--- src/rtl/serial_link_pkg.sv ---
// serial_link_pkg
// Shared definitions for the serial link: framing FSM state encoding,
// line-level constants and the parity helper. Both the TX arbiter and the
// RX decoder import this package so the two sides agree on the frame format.
//
// Frame on the line, one bit per clk:
//   START_BIT, parity (XOR of data), data LSB first, STOP_BIT,
//   then gap cycles at LINE_IDLE.
package serial_link_pkg;

  typedef enum logic [2:0] {
    ST_IDLE   = 3'd0,
    ST_START  = 3'd1,
    ST_PARITY = 3'd2,
    ST_DATA   = 3'd3,
    ST_STOP   = 3'd4,
    ST_GAP    = 3'd5
  } link_state_t;

  localparam logic LINE_IDLE = 1'b0;
  localparam logic START_BIT = 1'b1;
  localparam logic STOP_BIT  = 1'b1;

  // Widest word the parity helper accepts; callers zero-extend, which does
  // not change the XOR.
  localparam int PARITY_MAX_W = 32;

  function automatic logic calc_parity(input logic [PARITY_MAX_W-1:0] word);
    return ^word;
  endfunction

endpackage

--- src/rtl/rr_arbiter.sv ---
// rr_arbiter
// Picks one requester from a request vector.
//   Round-robin (default): search starts at i_last+1 and wraps modulo
//   NUM_REQ, so the previous winner has the lowest priority.
//   Fixed priority (`define SERIAL_TX_FIXED_PRIO_EN): lowest index wins and
//   i_last is ignored.
// Ports:
//   i_req   [NUM_REQ]  request vector
//   i_last  [IDX_W]    index of the previous winner
//   o_grant [NUM_REQ]  one-hot grant (all zero when no request)
//   o_idx   [IDX_W]    index of the winner (0 when no request)
//   o_any   1          at least one request present
module rr_arbiter #(
  parameter int NUM_REQ = 4,
  parameter int IDX_W   = $clog2(NUM_REQ)
) (
  input  logic [NUM_REQ-1:0] i_req,
  input  logic [IDX_W-1:0]   i_last,
  output logic [NUM_REQ-1:0] o_grant,
  output logic [IDX_W-1:0]   o_idx,
  output logic               o_any
);

  localparam logic [IDX_W-1:0] LAST_IDX = IDX_W'(NUM_REQ - 1);

  logic [IDX_W-1:0] w_start;
  logic [IDX_W-1:0] w_cand;

`ifdef SERIAL_TX_FIXED_PRIO_EN
  logic w_unused_last;
  assign w_unused_last = ^i_last;
  // Starting "after" the last index makes index 0 the first candidate.
  assign w_start = LAST_IDX;
`else
  assign w_start = i_last;
`endif

  // Walk the candidates in priority order; first requester found wins.
  // The wrap is explicit so NUM_REQ need not be a power of two.
  always_comb begin
    w_cand = w_start;
    o_any  = 1'b0;
    o_idx  = '0;
    for (int k = 0; k < NUM_REQ; k++) begin
      w_cand = (w_cand == LAST_IDX) ? '0 : w_cand + 1'b1;
      if (!o_any && i_req[w_cand]) begin
        o_any = 1'b1;
        o_idx = w_cand;
      end
    end
    o_grant = o_any ? (NUM_REQ'(1) << o_idx) : '0;
  end

endmodule

--- src/rtl/serial_tx_arbiter.sv ---
// serial_tx_arbiter
// Shares one serial line among NUM_REQ producers. In IDLE the arbiter picks a
// winner and strobes its req_ready in the same cycle; the word is latched at
// that edge and serialised as START, parity, data LSB first, STOP, then
// GAP_LEN idle cycles. One frame in flight at a time; back-to-back period is
// BIT_LEN+4+GAP_LEN cycles.
//
// Handshake: a producer holds req_valid/req_data until it sees req_ready.
// A word is transferred in a cycle where req_valid[i] and req_ready[i] are
// both high; req_ready is one-hot, only ever high in IDLE, and low while
// rstn is low. Dropping req_valid before grant withdraws the request.
//
// Ports:
//   clk, rstn      clock (rising edge), asynchronous active-low reset
//   req_valid      [NUM_REQ]          per-requester word available
//   req_data       [NUM_REQ*BIT_LEN]  requester i at [i*BIT_LEN +: BIT_LEN]
//   req_ready      [NUM_REQ]          one-hot accept strobe
//   channel_out    1                  registered serial line, idles 0
//   busy           1                  high whenever the FSM is not IDLE
//   grant_id       [$clog2(NUM_REQ)]  index of last accepted requester
//   tx_done        1                  pulse in the first GAP cycle
//
// Build option: SERIAL_TX_FIXED_PRIO_EN selects fixed priority (lowest index
// wins) and removes the round-robin pointer. Framing is unchanged.
// FSM state is held in r_state (link_state_t) for probing.
module serial_tx_arbiter
  import serial_link_pkg::*;
#(
  parameter int BIT_LEN = 7,
  parameter int NUM_REQ = 4,
  parameter int GAP_LEN = 1
) (
  input  logic                       clk,
  input  logic                       rstn,
  input  logic [NUM_REQ-1:0]         req_valid,
  input  logic [NUM_REQ*BIT_LEN-1:0] req_data,
  output logic [NUM_REQ-1:0]         req_ready,
  output logic                       channel_out,
  output logic                       busy,
  output logic [$clog2(NUM_REQ)-1:0] grant_id,
  output logic                       tx_done
);

  localparam int IDX_W  = $clog2(NUM_REQ);
  localparam int BCNT_W = $clog2(BIT_LEN + 1);
  localparam int GCNT_W = $clog2(GAP_LEN + 1);

  link_state_t         r_state;
  logic                r_line;
  logic                r_done;
  logic                r_parity;
  logic [BIT_LEN-1:0]  r_shift;
  logic [BCNT_W-1:0]   r_bit_cnt;
  logic [GCNT_W-1:0]   r_gap_cnt;
  logic [IDX_W-1:0]    r_grant_id;
  logic [IDX_W-1:0]    w_last;

  logic [NUM_REQ-1:0]  w_grant;
  logic [IDX_W-1:0]    w_win_idx;
  logic                w_any;
  logic [BIT_LEN-1:0]  w_win_data;
  logic                w_idle;

`ifdef SERIAL_TX_FIXED_PRIO_EN
  assign w_last = '0;
`else
  logic [IDX_W-1:0] r_rr_ptr;

  // Reset value NUM_REQ-1 makes index 0 the first candidate.
  always_ff @(posedge clk or negedge rstn) begin
    if (!rstn) begin
      r_rr_ptr <= IDX_W'(NUM_REQ - 1);
    end else if (w_idle && w_any) begin
      r_rr_ptr <= w_win_idx;
    end
  end

  assign w_last = r_rr_ptr;
`endif

  rr_arbiter #(
    .NUM_REQ (NUM_REQ),
    .IDX_W   (IDX_W)
  ) u_arb (
    .i_req   (req_valid),
    .i_last  (w_last),
    .o_grant (w_grant),
    .o_idx   (w_win_idx),
    .o_any   (w_any)
  );

  assign w_idle     = (r_state == ST_IDLE);
  assign w_win_data = req_data[w_win_idx*BIT_LEN +: BIT_LEN];

  // rstn gates the strobe so no producer sees an accept during reset.
  assign req_ready   = (rstn && w_idle) ? w_grant : '0;
  assign channel_out = r_line;
  assign busy        = !w_idle;
  assign grant_id    = r_grant_id;
  assign tx_done     = r_done;

  // r_line always carries the bit for the state being entered, so the
  // line value lines up with r_state in the same cycle.
  always_ff @(posedge clk or negedge rstn) begin
    if (!rstn) begin
      r_state    <= ST_IDLE;
      r_line     <= LINE_IDLE;
      r_done     <= 1'b0;
      r_parity   <= 1'b0;
      r_shift    <= '0;
      r_bit_cnt  <= '0;
      r_gap_cnt  <= '0;
      r_grant_id <= '0;
    end else begin
      r_done <= 1'b0;
      case (r_state)
        ST_IDLE: begin
          r_line <= LINE_IDLE;
          if (w_any) begin
            r_state    <= ST_START;
            r_line     <= START_BIT;
            r_shift    <= w_win_data;
            r_parity   <= calc_parity(PARITY_MAX_W'(w_win_data));
            r_grant_id <= w_win_idx;
          end
        end
        ST_START: begin
          r_state <= ST_PARITY;
          r_line  <= r_parity;
        end
        ST_PARITY: begin
          r_state   <= ST_DATA;
          r_line    <= r_shift[0];
          r_shift   <= r_shift >> 1;
          // Counts data bits still to send after the one now on the line.
          r_bit_cnt <= BCNT_W'(BIT_LEN - 1);
        end
        ST_DATA: begin
          if (r_bit_cnt == '0) begin
            r_state <= ST_STOP;
            r_line  <= STOP_BIT;
          end else begin
            r_line    <= r_shift[0];
            r_shift   <= r_shift >> 1;
            r_bit_cnt <= r_bit_cnt - 1'b1;
          end
        end
        ST_STOP: begin
          r_state   <= ST_GAP;
          r_line    <= LINE_IDLE;
          r_done    <= 1'b1;
          r_gap_cnt <= GCNT_W'(GAP_LEN - 1);
        end
        ST_GAP: begin
          r_line <= LINE_IDLE;
          if (r_gap_cnt == '0) begin
            r_state <= ST_IDLE;
          end else begin
            r_gap_cnt <= r_gap_cnt - 1'b1;
          end
        end
        default: begin
          r_state <= ST_IDLE;
          r_line  <= LINE_IDLE;
        end
      endcase
    end
  end

endmodule

--- config.mk ---
export PLATFORM = ihp-sg13g2
export DESIGN_NAME = serial_tx_arbiter
export DESIGN_NICKNAME = d
export VERILOG_FILES = /design/src/rtl/serial_link_pkg.sv /design/src/rtl/rr_arbiter.sv /design/src/rtl/serial_tx_arbiter.sv
export SDC_FILE = /design/constraint.sdc
export NUM_CORES = 1
export LEC_CHECK = 0
export BUFFER_PORTS_ARGS = -buffer_cell sg13g2_buf_2
export CORE_MARGIN = 17
export CORE_UTILIZATION = 52
export CTS_BUF_LIST = sg13g2_buf_16
export CTS_CLUSTER_DIAMETER = 50
export DETAILED_ROUTE_END_ITERATION = 12
export HOLD_SLACK_MARGIN = 0.05
export PLACE_DENSITY = 0.87
export SETUP_SLACK_MARGIN = 0.5
export SYNTH_ARGS = -nofsm -noshare
export SYNTH_HDL_FRONTEND = slang
export SYNTH_SLANG_ARGS = --single-unit
--- constraint.sdc ---
create_clock -name clk -period 2.1 [get_ports clk]
set_input_delay 0.525 -clock clk [delete_from_list [all_inputs] [get_ports clk]]
set_output_delay 0.525 -clock clk [all_outputs]
set_load 0.01 [all_outputs]
==> results of run 1 <==
[layout by cell type (no fill, tap or decap), types with 2 or more instances in the layout]
| master | Yosys | routed |
|---|---|---|
| buf_2 | 1 | 40 |
| dfrbpq_1 | 20 | 20 |
| buf_1 | 1 | 17 |
| mux2_1 | 12 | 12 |
| o21ai_1 | 10 | 10 |
| buf_16 | 0 | 8 |
| inv_1 | 7 | 7 |
| mux4_1 | 7 | 7 |
| a21oi_1 | 7 | 6 |
| nand2_1 | 5 | 5 |
| nor2_1 | 7 | 5 |
| xnor2_1 | 5 | 5 |
| and2_1 | 4 | 4 |
| nand2b_1 | 4 | 4 |
| a21o_1 | 4 | 4 |
| buf_8 | 1 | 4 |
| nand2b_2 | 2 | 2 |
| nor2b_2 | 1 | 2 |
| a21oi_2 | 1 | 2 |
| a22oi_1 | 2 | 2 |
| or2_1 | 2 | 2 |
| nor2_2 | 0 | 2 |
| buf_4 | 0 | 2 |
[through the flow]
| stage | cell area (µm²) | hold WS [ns] | std cells |
|---|---|---|---|
| finish | 3150 | 0.293 | 181 |
| global placement | 2610 | 0.277 | 161 |
| detailed placement | 2610 | 0.292 | 161 |
| floorplan | 2200 | 0.263 | 113 |
| CTS | 3050 | 0.295 | 177 |
| global route | 3150 | 0.318 | 181 |
[path summary, 6_finish.rpt]
| kind | depth (start not counted) | slack (ns) | start | end |
|---|---|---|---|---|
| max | 9 | 0.31 | req_valid[3] | req_ready[3] |
| min | 2 | 0.29 | r_parity | r_parity |
| max reg2reg | 9 | 0.50 | r_rr_ptr[1] | r_parity |
| min reg2reg | 2 | 0.29 | r_parity | r_parity |
| max in group asynchronous | 3 | 1.04 | rstn | r_shift[5] |
| min in group asynchronous | 1 | 0.61 | rstn | r_rr_ptr[1] |
[logic make-up after synthesis]
family                    after synthesis  synth area share
DFF                                    20             0.447
muxes                                  20             0.230
and+or+nand+nor                        33             0.137
AOI/OAI and AO/OA                      24             0.110
buffers and inverters                  10            0.0356
xor gates and xnor gates                6            0.0397
[area by class of cell]
class                           count  area, µm²
Clock buffer                        5        227
Fill cell                         137        742
Timing Repair Buffer               66        746
Multi-Input combinational cell     83       1160
Sequential cell                    20        980
Inverter                            7       38.1
[tightest hold or removal path, delay by kind of cell, from the launching register on]
| kind | cells | cell delay (ns) |
|---|---|---|
| flip-flops | 1 | 0.17 |
| AND/OR/NAND/NOR | 1 | 0.04 |
| AO/OA/AOI/OAI | 1 | 0.04 |
[timing repair]
| item | CTS | global route |
|---|---|---|
| resized for setup | 11 | 5 |
| pin swaps | 9 | 8 |
| hold endpoints to repair | 0 | 0 |
| setup buffers | 11 | 4 |
| endpoints found under the setup margin | 5 | 12 |
[metal layers]
layer   vias up  part of all wire
Metal1      566                 -
Metal2      513              0.63
Metal3       50              0.32
Metal4        0             0.056
Metal5        -                 0
[power by group through the flow]
stage,Combinational (mW),Clock [mW],Sequential (mW)
after detailed placement,0.744,0,0.838
after CTS,0.832,0.465,0.837
after global routing,0.935,0.479,0.857
after global placement,0.702,0,0.832
after floorplan,0.603,0,0.818
final,0.869,0.459,0.839
[flip-flops by register name, summed over array words and instances, names as in the netlist]
register     count
r_bit_cnt        3
r_shift          7
r_parity         1
grant_id         2
channel_out      1
r_rr_ptr         2
tx_done          1
r_state          3
==> results.sh, run 1 <==
export IMPL_routed_wl_metal4_um=285
export IMPL_start_util=0.563
export IMPL_p_leak_nw=81.0
export IMPL_crit_path_start_kind="primary input"
export IMPL_yosysSeqAreaShare=0.447
export IMPL_coreArea_um2=3890
export IMPL_finalNetCount=217
export IMPL_drtPass1Iterations=4
export IMPL_path_cells="buf_16 > and2_1 > o21ai_1 > nand2b_2 > buf_4 > buf_8 > nor2_2 > and2_1 > buf_2"
export IMPL_wl_metal2_mm=3.21
export IMPL_synth_fp_nets=147
export IMPL_ant_nets=0
export IMPL_required_ns=1.57
export IMPL_numCtsBuffers=5
export IMPL_cts_tree="built"
export IMPL_clock_path_buffers=2
export IMPL_drv_cap=0
export IMPL_cpPeakStageDelay_ns=0.15
export IMPL_io_buffers=42
export IMPL_grt_util_metal4=0.00358
export IMPL_p_sw_mw=0.555
export IMPL_wl_per_cell_um=28.4
export IMPL_outcome="finished, final reports clean"
export IMPL_drt_iter0_drc=63
export IMPL_dpl_worst_slack_ns=0.163
export IMPL_synth_ff_type="dfrbpq_1"
export IMPL_crit_fanout=5
export IMPL_post_route_util=0.809
export IMPL_vias=1129
export IMPL_syn_inst=113
export IMPL_end_kind="output port"
export IMPL_finalSetupViolCount=0
export IMPL_ys_ff_latch=20
export IMPL_avgSynthCellArea_um2=19.4
export IMPL_root_buffer="buf_16"
export IMPL_rsz0062_at_grt="yes"
export IMPL_finalHoldViolations=0
export IMPL_swShare=0.256
export IMPL_die_h_um=98.9
export IMPL_finalSetupTns_ns=0
export IMPL_total_power_mw=2.17
export IMPL_period_share=0.852
export IMPL_ioPinCount=43
export IMPL_grt_use_metal2=0.242
export IMPL_place_congestion=0.518
export IMPL_cp_top_family="simple AND/OR/NAND/NOR gates"
export IMPL_netlist_area_um2=2190
export IMPL_clkPwrFrac=0.212
export IMPL_combPwrFrac=0.401
export IMPL_grt_pass1_vias=1135
export IMPL_pwr_share_seq=0.387
export IMPL_timing_critical_path_mode_cell="and2_1"
export IMPL_synthToLayoutAreaGrowth_pct=43.6
export IMPL_ys_top_cells_by_area="dfrbpq_1 (45%), mux4_1 (12%), mux2_1 (9.9%), o21ai_1 (4.1%), xnor2_1 (3.3%)"
export IMPL_grt_use_total=0.0794
export IMPL_hold_path_class="flip-flop to flip-flop"
export IMPL_tightest_slew_ns=0.433
export IMPL_antenna_cells=0
export IMPL_dp_hpwl_mm=3.98
export IMPL_grt_pass1_wl_mm=8.03
export IMPL_htree_levels=2
export IMPL_drcViolationCount=0
export IMPL_cp_arrival_ns=1.26
export IMPL_yosys_area_top_type="dfrbpq_1"
export IMPL_row_count=16
export IMPL_hold_buffers=0
export IMPL_globalRoute_totalOverflow=0
export IMPL_wl_metal3_mm=1.64
export IMPL_path_buf_inv=4
export IMPL_clkTransAtPathRegs_ns=0.02
export IMPL_clkLatencyLatePin_ns=0.13
export IMPL_clock_fmax_mhz=559
export IMPL_internal_power_mw=1.61
export IMPL_grt_max_degree=9
export IMPL_vias_per_cell=6.24
export IMPL_yosysWarnings=1
export IMPL_dieArea_um2=9790
export IMPL_drv_slew=0
export IMPL_criticalPathCategory="primary input to output port"
export IMPL_synth_most_common_cell="dfrbpq_1"
export IMPL_cts_sinks=20
export IMPL_nWellTaps=0
export IMPL_finClkSkew_ns=0.00127
export IMPL_wirelength_mm=5.13
export IMPL_gr_max_usage_layer="Metal2"
export IMPL_synth_common_cells="dfrbpq_1 (20), mux2_1 (12), o21ai_1 (10)"
export IMPL_fp_dieW_um=98.9
export IMPL_slew_headroom=0.827
export IMPL_antenna_found_initial=0
export IMPL_drive_gt1_frac=0.354
export IMPL_drv_fanout=0
export IMPL_gr_usage_metal3=0.0920
export IMPL_ir_worst_vdd_v=0.00359
export IMPL_synth_top_cell_area_share=0.447
export IMPL_pwr_density_cell_nw_per_um2=688
export IMPL_fin_crit_ns=1.79
export IMPL_synth_distinct_cells=28
export IMPL_fin_ws_ns=0.310
export IMPL_crit_slowest_cell="nand2b_2"
No activity file was read; power rests on OpenSTA's default activity.
==> inputs of run 2 (changes only) <==
CORE_UTILIZATION = 53   (was 52)
CTS_BUF_LIST = sg13g2_buf_8   (was sg13g2_buf_16)
CTS_CLUSTER_DIAMETER = unset   (was 50)
PLACE_DENSITY = 0.89   (was 0.87)
==> run 2 against run 1 <==
Net effect: final area down 6.5%; critical endpoint is now r_parity; sequential share of layout area is 2.1 points higher; first-iteration DRC count rose by 16%; sequential power is 0.7% lower; power is 11% lower; worst hold slack got worse by 0.00055 ns; clock power fell by 42%; register-to-register slack hardly changed; maximum frequency increased by 0.18%.
==> results.sh, run 2 (same netlist as run 1, synthesis figures left out) <==
export IMPL_outcome="finished, final reports clean"
export IMPL_nWellTaps=0
export IMPL_crit_slowest_cell="mux4_1"
export IMPL_design_area_um2=2940
export IMPL_drcViolationCount=0
export IMPL_cpPeakStageDelay_ns=0.26
export IMPL_clock_path_buffers=2
export IMPL_wl_metal2_mm=2.90
export IMPL_finalSetupTns_ns=0
export IMPL_root_buffer="buf_8"
export IMPL_drv_slew=0
export IMPL_swShare=0.263
export IMPL_combPwrFrac=0.430
export IMPL_slew_headroom=0.847
export IMPL_hold_buffers=0
export IMPL_largest_reg_flops=7
export IMPL_ir_worst_vdd_v=0.00323
export IMPL_grt_pass1_wl_mm=7.81
export IMPL_crit_fanout=4
export IMPL_stdcell_count=178
export IMPL_largestRegisters="r_shift x7, r_bit_cnt x3, r_state x3"
export IMPL_dp_hpwl_mm=3.77
export IMPL_drtPass1Iterations=4
export IMPL_n_fill_cell=139
export IMPL_clkPwrFrac=0.138
export IMPL_path_cells="buf_16 > nor2b_2 > a21oi_2 > o21ai_1 > buf_4 > mux4_1 > xnor2_1 > xnor2_1 > xnor2_1 > o21ai_1"
export IMPL_io_buffers=42
export IMPL_antenna_cells=0
export IMPL_regMostFlops="r_shift"
export IMPL_globalRoute_totalOverflow=0
export IMPL_rsz0062_at_grt="yes"
export IMPL_internal_power_mw=1.42
export IMPL_required_ns=2.10
export IMPL_tightest_slew_ns=0.385
export IMPL_synthToLayoutAreaGrowth_pct=34.4
export IMPL_pwr_density_cell_nw_per_um2=655
export IMPL_p_sw_mw=0.508
export IMPL_final_cell_mix="buf_2 (41), dfrbpq_1 (20), buf_1 (16)"
export IMPL_routed_wl_metal4_um=413
export IMPL_placed_area_um2=2610
export IMPL_wl_metal3_mm=1.67
export IMPL_timing_critical_path_mode_cell="xnor2_1"
export IMPL_clkLatencyLatePin_ns=0.14
export IMPL_layout_commonest_cell="buf_2"
export IMPL_finalSetupViolCount=0
export IMPL_ioPinCount=43
export IMPL_end_kind="flip-flop"
export IMPL_multiInputGateArea_um2=1150
export IMPL_cts_sinks=20
export IMPL_p_leak_nw=86.6
export IMPL_numCtsBuffers=5
export IMPL_antenna_found_initial=0
export IMPL_dieArea_um2=9660
export IMPL_grt_use_total=0.0777
export IMPL_ant_nets=0
export IMPL_crit_path_start_kind="primary input"
export IMPL_wl_per_cell_um=28.0
export IMPL_coreArea_um2=3860
export IMPL_row_count=16
export IMPL_period_share=0.851
export IMPL_finalHoldViolations=0
export IMPL_fp_dieW_um=98.3
export IMPL_vias_per_cell=6.30
export IMPL_total_power_mw=1.93
export IMPL_clock_fmax_mhz=560
export IMPL_finClkSkew_ns=0.00210
export IMPL_hold_path_class="flip-flop to flip-flop"
export IMPL_clkTransAtPathRegs_ns=0.03
export IMPL_start_util=0.568
export IMPL_wirelength_mm=4.99
export IMPL_criticalPathCategory="primary input to flip-flop"
export IMPL_finalNetCount=214
export IMPL_vias=1122
export IMPL_seqCellArea_um2=980
export IMPL_place_congestion=0.550
export IMPL_path_buf_inv=2
export IMPL_fin_crit_ns=1.79
export IMPL_cts_tree="built"
export IMPL_grt_pass1_vias=1124
export IMPL_drive_gt1_frac=0.343
export IMPL_cp_top_family="XOR/XNOR gates"
export IMPL_dp_cells=161
export IMPL_htree_levels=2
export IMPL_die_h_um=98.3
export IMPL_hold_ws_ns=0.292
export IMPL_grt_max_degree=9
export IMPL_drv_fanout=0
export IMPL_top_layer_used="Metal4"
export IMPL_drv_cap=0
export IMPL_drt_iter0_drc=73
export IMPL_cp_arrival_ns=1.79
export IMPL_pwr_share_seq=0.432
## run 2: routing by layer
metal / GRT usage / vias to the layer above
Metal4: 0.00981 / 0
Metal3: 0.0917 / 63
Metal5: 0 / -
Metal2: 0.229 / 497
Metal1: - / 562
## run 2: power groups by stage
stage	combinational, mW	sequential [mW]	clock [mW]
after floorplan	0.603	0.818	0
after global placement	0.706	0.828	0
after detailed placement	0.737	0.837	0
after CTS	0.806	0.834	0.271
after global routing	0.899	0.851	0.283
final	0.830	0.833	0.266
## run 2: cell type report
type	count	area share
inverter	7	0.0129
timing repair buffer	63	0.222
multi-input combinational	83	0.392
sequential	20	0.333
clock buffer	5	0.0400
## run 2: worst paths after layout
kind	end	slack [ns]	cells after the start	from
min in group asynchronous	r_rr_ptr[1]	0.61	1	rstn
worst min register to register	grant_id[0]	0.29	2	grant_id[0]
max in group asynchronous	r_shift[0]	0.88	4	rstn
worst min-delay path	grant_id[0]	0.29	2	grant_id[0]
worst max register to register	r_parity	0.49	9	r_rr_ptr[1]
worst max-delay path	r_parity	0.31	10	req_valid[1]
## run 2: stage by stage
stage,setup slack (ns),utilization
after floorplan,0.359,-
after global placement,0.223,0.675
after detailed placement,0.0934,0.675
after CTS,0.335,0.758
after global routing,0.249,0.763
final,0.313,0.763
## run 2: what timing repair did
action / in CTS / in global routing
endpoints found under the hold margin: 0 / 0
endpoints found under the setup margin: 7 / 12
gates resized for setup: 10 / 1
pin swaps: 8 / 5
setup buffers: 10 / 2
gates cloned: 0 / 0
## run 2: tightest hold or removal path: stages, from the launching register on
cell and delay (ns):
dfrbpq_1 0.17, inv_1 0.03, a21oi_1 0.05
